`src/rtl/cmult_rr_arbiter.sv`:
```
// Round-robin arbiter that shares one complex multiplier among nreq requesters.
// One transaction is in flight at a time; operands and results pass through unmodified.
module cmult_rr_arbiter #(
  parameter int n    = 32,
  parameter int d    = 16,
  parameter int nreq = 4
) (
  input  logic                    clk,
  input  logic                    reset,
  input  logic [nreq-1:0]         req_val,
  output logic [nreq-1:0]         req_rdy,
  input  logic [nreq*n-1:0]       req_ar,
  input  logic [nreq*n-1:0]       req_ac,
  input  logic [nreq*n-1:0]       req_br,
  input  logic [nreq*n-1:0]       req_bc,
  output logic [nreq-1:0]         resp_val,
  input  logic [nreq-1:0]         resp_rdy,
  output logic [n-1:0]            resp_cr,
  output logic [n-1:0]            resp_cc,
  output logic                    m_recv_val,
  input  logic                    m_recv_rdy,
  input  logic                    m_send_val,
  output logic                    m_send_rdy,
  output logic [n-1:0]            m_ar,
  output logic [n-1:0]            m_ac,
  output logic [n-1:0]            m_br,
  output logic [n-1:0]            m_bc,
  input  logic [n-1:0]            m_cr,
  input  logic [n-1:0]            m_cc,
  output logic                    busy,
  output logic [$clog2(nreq)-1:0] owner
);

  localparam int OW = $clog2(nreq);

  if (nreq < 2 || (nreq & (nreq - 1)) != 0) begin : g_bad_nreq
    $error("cmult_rr_arbiter: nreq must be a power of two, at least 2");
  end
  if (d < 0 || d >= n) begin : g_bad_d
    $error("cmult_rr_arbiter: d must lie in [0, n)");
  end

  typedef enum logic [1:0] {IDLE, ISSUE, WAIT, RESP} state_t;

  state_t        state_q, state_d;
  logic [OW-1:0] ptr_q, ptr_d;
  logic [OW-1:0] owner_q, owner_d;
  logic [n-1:0]  ar_q, ar_d, ac_q, ac_d, br_q, br_d, bc_q, bc_d;
  logic [n-1:0]  cr_q, cr_d, cc_q, cc_d;

  logic          win_found;
  logic [OW-1:0] win_idx;
  logic [OW-1:0] cand;
  int            sel_base;

  // Search upward from ptr; the OW-bit sum wraps nreq-1 back to 0 for free.
  always_comb begin
    win_found = 1'b0;
    win_idx   = '0;
    cand      = '0;
    for (int i = 0; i < nreq; i++) begin
      cand = ptr_q + OW'(i);
      if (!win_found && req_val[cand]) begin
        win_found = 1'b1;
        win_idx   = cand;
      end
    end
    sel_base = int'(win_idx) * n;
  end

  always_comb begin
    state_d    = state_q;
    ptr_d      = ptr_q;
    owner_d    = owner_q;
    ar_d       = ar_q;
    ac_d       = ac_q;
    br_d       = br_q;
    bc_d       = bc_q;
    cr_d       = cr_q;
    cc_d       = cc_q;
    req_rdy    = '0;
    resp_val   = '0;
    m_recv_val = 1'b0;
    m_send_rdy = 1'b0;
    unique case (state_q)
      IDLE: begin
        // The grant is the handshake: req_rdy is raised only when req_val is already high.
        if (win_found && !reset) begin
          req_rdy[win_idx] = 1'b1;
          owner_d          = win_idx;
          ar_d             = req_ar[sel_base +: n];
          ac_d             = req_ac[sel_base +: n];
          br_d             = req_br[sel_base +: n];
          bc_d             = req_bc[sel_base +: n];
          state_d          = ISSUE;
        end
      end
      ISSUE: begin
        m_recv_val = 1'b1;
        if (m_recv_rdy) state_d = WAIT;
      end
      WAIT: begin
        m_send_rdy = 1'b1;
        if (m_send_val) begin
          cr_d    = m_cr;
          cc_d    = m_cc;
          state_d = RESP;
        end
      end
      RESP: begin
        resp_val[owner_q] = 1'b1;
        if (resp_rdy[owner_q]) begin
          ptr_d   = owner_q + OW'(1);
          state_d = IDLE;
        end
      end
      default: state_d = IDLE;
    endcase
  end

  always_ff @(posedge clk or posedge reset) begin
    if (reset) begin
      state_q <= IDLE;
      ptr_q   <= '0;
      owner_q <= '0;
      ar_q    <= '0;
      ac_q    <= '0;
      br_q    <= '0;
      bc_q    <= '0;
      cr_q    <= '0;
      cc_q    <= '0;
    end else begin
      state_q <= state_d;
      ptr_q   <= ptr_d;
      owner_q <= owner_d;
      ar_q    <= ar_d;
      ac_q    <= ac_d;
      br_q    <= br_d;
      bc_q    <= bc_d;
      cr_q    <= cr_d;
      cc_q    <= cc_d;
    end
  end

  assign busy    = (state_q != IDLE);
  assign owner   = owner_q;
  assign m_ar    = ar_q;
  assign m_ac    = ac_q;
  assign m_br    = br_q;
  assign m_bc    = bc_q;
  assign resp_cr = cr_q;
  assign resp_cc = cc_q;

endmodule

```
`config.mk`:
```
export PLATFORM = ihp-sg13g2
export DESIGN_NAME = cmult_rr_arbiter
export DESIGN_NICKNAME = d
export VERILOG_FILES = /design/src/rtl/cmult_rr_arbiter.sv
export SDC_FILE = /design/constraint.sdc
export NUM_CORES = 1
export LEC_CHECK = 0
export BUFFER_PORTS_ARGS = -buffer_cell sg13g2_buf_2
export CAP_MARGIN = 20
export CELL_PAD_IN_SITES_DETAIL_PLACEMENT = 1
export CELL_PAD_IN_SITES_GLOBAL_PLACEMENT = 2
export CORE_ASPECT_RATIO = 1.4
export CORE_UTILIZATION = 26
export CTS_CLUSTER_DIAMETER = 60
export DETAILED_ROUTE_END_ITERATION = 6
export GPL_TIMING_DRIVEN = 0
export PLACE_DENSITY = 0.82
export SLEW_MARGIN = 20
export SYNTH_ARGS = -nofsm -noshare
export SYNTH_HDL_FRONTEND = slang
export SYNTH_SLANG_ARGS = --single-unit
export TNS_END_PERCENT = 10
```
`constraint.sdc`:
```
create_clock -name clk -period 4.7 [get_ports clk]
set_input_delay 0.94 -clock clk [delete_from_list [all_inputs] [get_ports clk]]
set_output_delay 0.94 -clock clk [all_outputs]
set_load 0.02 [all_outputs]
```
# Word-level counts from Yosys, hierarchy flattened
# Cells that the tools add are included.
# totals
elab_cells,80
mem_bits_rw,0
reg_bits,198
latch_bits,0
input_bits,588
mem_count,0
rom_bits,0
output_inout_bits,205
# op_classes
eq_ne,7
magnitude_cmp,8
div_mod_pow,0
mux,32
n_shift,4
mul,0
addsub,4
bitwise_logic,0
reduce_logical,16
# ops
operator,count
indexed part select 128 x 8 -> 32 bit,4
"< comparator 2 x 3 -> 1 bit, second input constant",6
two-way mux 2 bit,8
two-way mux 1 bit,13
two-way mux 4 bit,3
binary-select mux 1 bit (select 2 bit),5
"inequality test 2 bit, second input constant",4
one-hot mux 2 bit (4 select lines),1
logical AND 1 bit,6
AND reduction 2 bit,3
"adder 2 x 1 -> 2 bit, second input constant",2
"adder 2 bit, second input constant",2
demux 1 bit (select 2 bit),2
"equality test 2 bit, second input constant",2
"greater-or-equal comparator 2 x 1 -> 1 bit, second input constant",2
zero test 1 bit,4
AND reduction 4 bit,1
"equality test 2 x 1 -> 1 bit, second input constant",1
zero test 2 bit,1
nonzero test 2 bit,1

# Depth between registers and ports, before layout
# Gate-level depths: netlist (run 1).
# logic_depth
word_depth,18
mapped_depth,9
mapped_depth_nobuf,5

# Worst setup path before layout (run 1)
# Ideal clock, no wire load.
# synth_timing
path_kind,in2out
start,input req_val[2]
end,output req_rdy[1]
path_buffers,4
arrival_time_ps,1842
required_ps,3760
path_stages,8
path_slack_ps,1918
path_cell_list,buf_8 nor2b_2 a221oi_1 buf_8 buf_8 buf_8 nor2_1 nor3_1
# synth_via
elab_chain_cells,18
word_cells_on_any_way,30
classes_between,order compare (2); mux (20); reduce/logical (8)
# synth_lines
element,line_no,rtl
"start, declared",10,"input logic [nreq-1:0] req_val,"
binary-select mux 1 bit (select 2 bit),63,if (!win_found && req_val[cand]) begin
two-way mux 1 bit (not written as such),63,
two-way mux 1 bit,63,
zero test 1 bit,63,
logical AND 1 bit,63,
two-way mux 1 bit,63,
zero test 1 bit,63,
logical AND 1 bit,63,
[2 not listed],n/a,
logical AND 1 bit,63,
two-way mux 2 bit,63,
< comparator 2 x 3 -> 1 bit (not written as such) or greater-or-equal comparator 2 x 1 -> 1 bit (tied branches),89,req_rdy[win_idx] = 1'b1;
logical AND 1 bit (not written as such),89,
two-way mux 1 bit (not written as such),89,
demux 1 bit (select 2 bit),89,
two-way mux 4 bit (*),88,if (win_found && !reset) begin
two-way mux 4 bit (*),85,unique case (state_q)
"end, declared",11,"output logic [nreq-1:0] req_rdy,"
# Mark *: on every way between the ends. The rest lies on a longest branch, timed or not. The select of a mux whose other input is x is not followed.

# Final worst setup path (run 1)
# layout_timing
start,input req_val[1]
end,output req_rdy[3]
# The elaborated chain is that of the path after synthesis.

==> results_dict.tcl, run 1 <==
set metrics [dict create \
    status "complete, but fails checks" \
    failed_checks "max-fanout violations" \
    syn-num-nets 1835 \
    area.growth.synth_to_final_pct 46.6 \
    timing.hold.worst.start "m_br[28]" \
    io_buffers 790 \
    synth.yosys.seq_area_share_pct 42.4 \
    synth_flop_cell "dfrbpq_1" \
    syn-cell-area_mm2 0.0229 \
    synth.largest_area_cell "dfrbpq_1" \
    post_cts_resized 0 \
    dp_slack_ns 1.33 \
    max-cap-violations 0 \
    type_of_the_worst_min_delay_path "flip-flop to flip-flop" \
    fanout_violations 1 \
    power.static_leakage_nw 3410 \
    syn-mean-instance-area_um2 18.3 \
    detail_route.wirelength.metal2_um 51900 \
    fmax_mhz 300 \
    logic_depth_of_the_worst_register_to_register_path 10 \
    rows 92 \
    dp_hpwl_um 98100 \
    floorplan.die_area_mm2 0.110 \
    finalHoldViolCount 0 \
    r2r_setup_slack_ns 2.13 \
    final_nets 2846 \
    sink_count 198 \
    first_iter_violations 982 \
    worst_ir_drop_vdd_mv 4.67 \
    numCtsBuffers 49 \
    cts.path.max_buffers 3 \
    design.portCount 793 \
    finalCriticalPeriod_ns 3.34 \
    clock_tree_skew_after_final_layout_ns 0.00648 \
    die_y_um 386 \
    synth_cell_types 28 \
    cts.root.buffer_cell "buf_16" \
    count_leader_synth "dfrbpq_1" \
    vias 14566 \
    cellPowerDensity_mw_per_mm2 304 \
    cp_max_fo 8 \
    end_kind "output pin" \
    synth_top_cells_by_count "198 x dfrbpq_1, 193 x mux2_1, 182 x o21ai_1, 136 x inv_1, 132 x a221oi_1" \
    cts_tree "done" \
    worst-setup-path-type "input port to output pin" \
    routedWlPerCell_um 50.5 \
    worstPathRequired_ns 3.76 \
    hold-worst-slack_ns 0.296 \
    register_clock_pin_slew_on_the_reported_worst_setup_and_hold_paths_ns 0.03 \
    first_global_vias 15441 \
    tap-cell-count 0 \
    crit_arrival_ns 2.40 \
    rsz0062_at_grt "no" \
    tns_ns 0 \
    antenna_left 0 \
    setup-violations-final 0 \
    synth.top_cell.area_share_pct 42.4 \
    antenna_found_initial 2 \
    synth.top_cells.by_area "dfrbpq_1 42%, mux2_1 15%, a221oi_1 8.4%" \
    ys.warnings.count 1 \
    grt_pass1_wl_um 151000 \
    floorplan.initialDensity_pct 26.3 \
    gr-total-overflow 0 \
    grt_use_total_pct 13.0 \
    r2r_start "ptr_q[0]" \
    transition_time_of_the_tightest_slew_check_pin_ns 0.902 \
    placed_area_mm2 0.0312 \
    core_region_area_mm2 0.0870 \
    drt-total-wl_um 114000 \
    post-cts-setup-buffers 0 \
    slew_viol_final 0 \
    relSlewSlack_pct 64.0 \
    pre_antenna_drt_iters 4 \
    via_per_inst 6.44 \
    finished_layout_cell_area_mm2 0.0335 \
    worst_setup_path_start_kind "input port" \
    hold_end "m_br[28]" \
    grt_max_degree 17 \
    worst_hold_depth 2 \
    clk_latency_ns 0.31 \
    horizontal_die_dimension_um 286 \
    post_route_cells_drive_above_1_share_pct 42.5 \
    detailroute.wirelength.metal4_um 3210 \
    final.setup.worst_slack_ns 1.36 \
    timing.final.crit_share_pct 71.0 \
    syn_inst 1247 \
    post-route-drc-count 0 \
    yosys_register_bits 198 \
    cts-hold-fix-buffers 0 \
    htreeDepth 5 \
    timing.rr.end "m_ac[10]" \
    num_antenna_cells 0 \
    wl_metal3_um 59200 \
    routabilityCongestion 0.670 \
]
## critical path, cell delays in order
cell and delay [ns]:
buf_2 0.09, or2_1 0.14, o21ai_1 0.13, or2_1 0.11, buf_4 0.10, buf_8 0.08, buf_1 0.23, buf_2 0.16
buf_1 0.19, nor3_1 0.09, buf_2 0.12
## registers in the layout, summed over array words and instances, names as in the netlist
signal / count
m_ac: 32
state_q: 2
ptr_q: 2
m_br: 32
m_bc: 32
resp_cr: 32
owner: 2
resp_cc: 32
m_ar: 32
## area by class of cell
class,count,area (um2)
multi-input combinational,766,9980
fill,6150,53500
inverter,136,740
timing repair buffer,960,8400
clock buffer,49,2220
clock inverter,6,32.7
buffer,147,2440
sequential,198,9700
## worst max-delay path by stage
stage                     startpoint          to  cells after the start
after floorplan                reset     m_ac[0]                      1
after global placement         reset     m_ac[5]                      2
after detailed placement  req_val[0]  req_rdy[3]                     11
after CTS                 req_val[0]  req_rdy[3]                     11
after global routing      req_val[2]  req_rdy[3]                     11
final                     req_val[1]  req_rdy[3]                     11
## placed cells by master, fill, tap and decap left out
cell      count
a21oi_2       2
buf_4        20
nor3_1        4
buf_8        32
buf_1       198
xor2_1        1
mux2_1      193
nor2_1        7
nand2b_1      6
a22oi_1     129
nand4_1       1
mux4_1        1
a21oi_1       3
and2_1        1
dfrbpq_1    198
nand2_1       9
nand3b_1     81
inv_1       142
a221oi_1    132
buf_16       65
a21o_1        3
nand3_1       1
nor2b_1       4
o21ai_1     182
nand2b_2      1
buf_2       841
nor2b_2       1
or2_1         4
## metal layers
layer | part of all wire, % | global-route usage [%] | vias up
Metal1 | - | - | 6870
Metal2 | 45 | 28.2 | 7302
Metal3 | 52 | 23.8 | 388
Metal4 | 2.8 | 0.444 | 6
Metal5 | 0.052 | 0 | -
## metrics by stage
stage	utilization, %	power (mW)	cells
6_report	38.5	10.2	2262
5_1_grt	38.5	10.6	2262
4_1_cts	38.5	10.2	2256
3_5_place_dp	35.9	7.98	2201
3_3_place_gp	34.5	7.68	2037
2_1_floorplan	-	6.08	1247
## power breakdown
group / internal, mW / switching (mW)
Clock: 1.52 / 0.682
Sequential: 3.37 / 0.292
Combinational: 1.91 / 2.43
Total: 6.79 / 3.40
## kinds of logic after synthesis
logic type	Yosys count	share of synthesized area, %
flip-flops	198	42.4
multiplexers	194	15.5
buffers and inverters	283	13.9
XOR/XNOR	1	0.0635
AO/OA/AOI/OAI	451	22.1
AND/OR/NAND/NOR	120	5.97
Note: power is estimated with default switching activity, not from simulation.
==> run 2, diff against run 1 <==
- clock period: 4.7 -> 2.7 ns (I/O delays scaled with it)
==> results_dict.tcl, run 2 (same netlist as run 1, synthesis figures left out) <==
set metrics [dict create \
    finalHoldViolCount 0 \
    floorplan.die_area_mm2 0.110 \
    cts.path.max_buffers 3 \
    antenna_found_initial 0 \
    worst_ir_drop_vdd_mv 9.41 \
    dp_hpwl_um 97700 \
    power.static_leakage_nw 3400 \
    sink_count 198 \
    rsz0062_at_grt "no" \
    routedWlPerCell_um 49.9 \
    core_region_area_mm2 0.0870 \
    first_global_vias 15357 \
    cellPowerDensity_mw_per_mm2 528 \
    failed_checks "max-fanout violations" \
    finished_layout_cell_area_mm2 0.0335 \
    type_of_the_worst_min_delay_path "flip-flop to flip-flop" \
    worst_path_dominant_cell_family "buffers and inverters" \
    horizontal_die_dimension_um 286 \
    worstPathRequired_ns 2.16 \
    detailroute.wirelength.metal4_um 3980 \
    grt_pass1_wl_um 149000 \
    design.portCount 793 \
    layout.cells.most_common "buf_2" \
    worst-setup-path-type "flip-flop to output pin" \
    worstPathCellList "buf_2 -> buf_1 -> nor2_1 -> o21ai_1 -> or2_1 -> buf_4 -> buf_8 -> buf_2 -> buf_2 -> buf_1 -> nor3_1 -> buf_2" \
    finalCriticalPeriod_ns 2.54 \
    hold_end "m_br[8]" \
    r2r_setup_slack_ns 0.44 \
    rows 92 \
    timing.hold.worst.start "m_br[8]" \
    detail_route.wirelength.metal2_um 49600 \
    htreeDepth 5 \
    final_nets 2846 \
    status "complete, but fails checks" \
    wl_metal3_um 59200 \
    first_iter_violations 998 \
    vias 14732 \
    routabilityCongestion 0.662 \
    worst_setup_path_start_kind "flip-flop" \
    placed_area_mm2 0.0312 \
    pre_antenna_drt_iters 5 \
    cts.root.buffer_cell "buf_16" \
    grt_max_degree 17 \
    cp_common_cell "buf_2" \
    crit_arrival_ns 2.00 \
    max_stage_delay_ns 0.19 \
    fmax_mhz 394 \
    io_buffers 790 \
    numCtsBuffers 49 \
    worst_hold_depth 2 \
    setup-violations-final 0 \
    most-common-layout-cells "844 x buf_2, 198 x dfrbpq_1, 195 x buf_1" \
    timing.final.crit_share_pct 93.9 \
    post_route_cells_drive_above_1_share_pct 42.7 \
    cp_max_fo 8 \
    worst_path_max_delay_cell "nor3_1" \
    clock_tree_skew_after_final_layout_ns 0.00916 \
    max-cap-violations 0 \
    logic_depth_of_the_worst_register_to_register_path 10 \
    die_y_um 386 \
    tap-cell-count 0 \
    tns_ns 0 \
    antenna_left 0 \
    post-route-drc-count 0 \
    gr-total-overflow 0 \
    clk_latency_ns 0.30 \
    design_power_total_mw 17.7 \
    cts_tree "done" \
    drt-total-wl_um 113000 \
    slew_viol_final 0 \
    register_clock_pin_slew_on_the_reported_worst_setup_and_hold_paths_ns 0.02 \
    fanout_violations 1 \
    floorplan.initialDensity_pct 26.3 \
    worst-path-buf-inv 8 \
    num_antenna_cells 0 \
    area.growth.synth_to_final_pct 46.6 \
    r2r_start "ptr_q[0]" \
    post-cts-setup-buffers 0 \
    relSlewSlack_pct 78.4 \
    grt_use_total_pct 12.8 \
    end_kind "output pin" \
    finalCoreUtilization_pct 38.5 \
    transition_time_of_the_tightest_slew_check_pin_ns 0.541 \
    timing.rr.end "m_bc[31]" \
    via_per_inst 6.51 \
]
[run 2: worst max path at each step]
stage | slack [ns] | depth (start not counted) | from | endpoint
finish | 0.16 | 12 | state_q[1] | req_rdy[3]
global route | 0.002 | 11 | ptr_q[1] | req_rdy[2]
CTS | 0.008 | 10 | ptr_q[0] | m_bc[31]
detailed placement | -0.29 | 11 | req_val[2] | m_bc[31]
global placement | -0.80 | 2 | reset | m_ac[1]
floorplan | 0.25 | 1 | reset | m_ac[0]
[run 2: worst reg2reg max path: cells and delay by family, from the launching register on]
kind,cells,stage delay [ns]
muxes,1,0.15
DFF,1,0.25
AOI/OAI and AO/OA,3,0.55
buffers and inverters,6,1.19
[run 2: timing repair]
item,in CTS,in global routing
hold buffers,0,0
resized for setup,0,3
endpoints found under the setup margin,0,33
[run 2: final cells by class]
cell class | instances | area [um2]
Timing Repair Buffer | 960 | 8410
Multi-Input combinational cell | 766 | 9980
Inverter | 136 | 742
Fill cell | 6165 | 53400
Clock buffer | 49 | 2220
Clock inverter | 6 | 32.7
Buffer | 147 | 2440
Sequential cell | 198 | 9700
[run 2: layer usage]
metal / track usage [%] / share of wire (%) / vias up
Metal3: 23.7 / 52 / 481
Metal2: 27.4 / 44 / 7383
Metal5: 0 / 0.061 / -
Metal4: 0.262 / 3.5 / 7
Metal1: - / - / 6861
[run 2: through the flow]
stage                     std cells  setup slack, ns  hold WS [ns]
after floorplan                1247            0.247         0.298
after global placement         2037           -0.798         0.283
after detailed placement       2204           -0.286         0.288
after CTS                      2259          0.00835         0.296
after global routing           2262          0.00183         0.306
final                          2262            0.165         0.294
[run 2: power by group]
part,switching (mW),total [mW],internal [mW]
clock,1.20,3.84,2.64
combinational,4.21,7.52,3.31
sequential,0.490,6.35,5.86
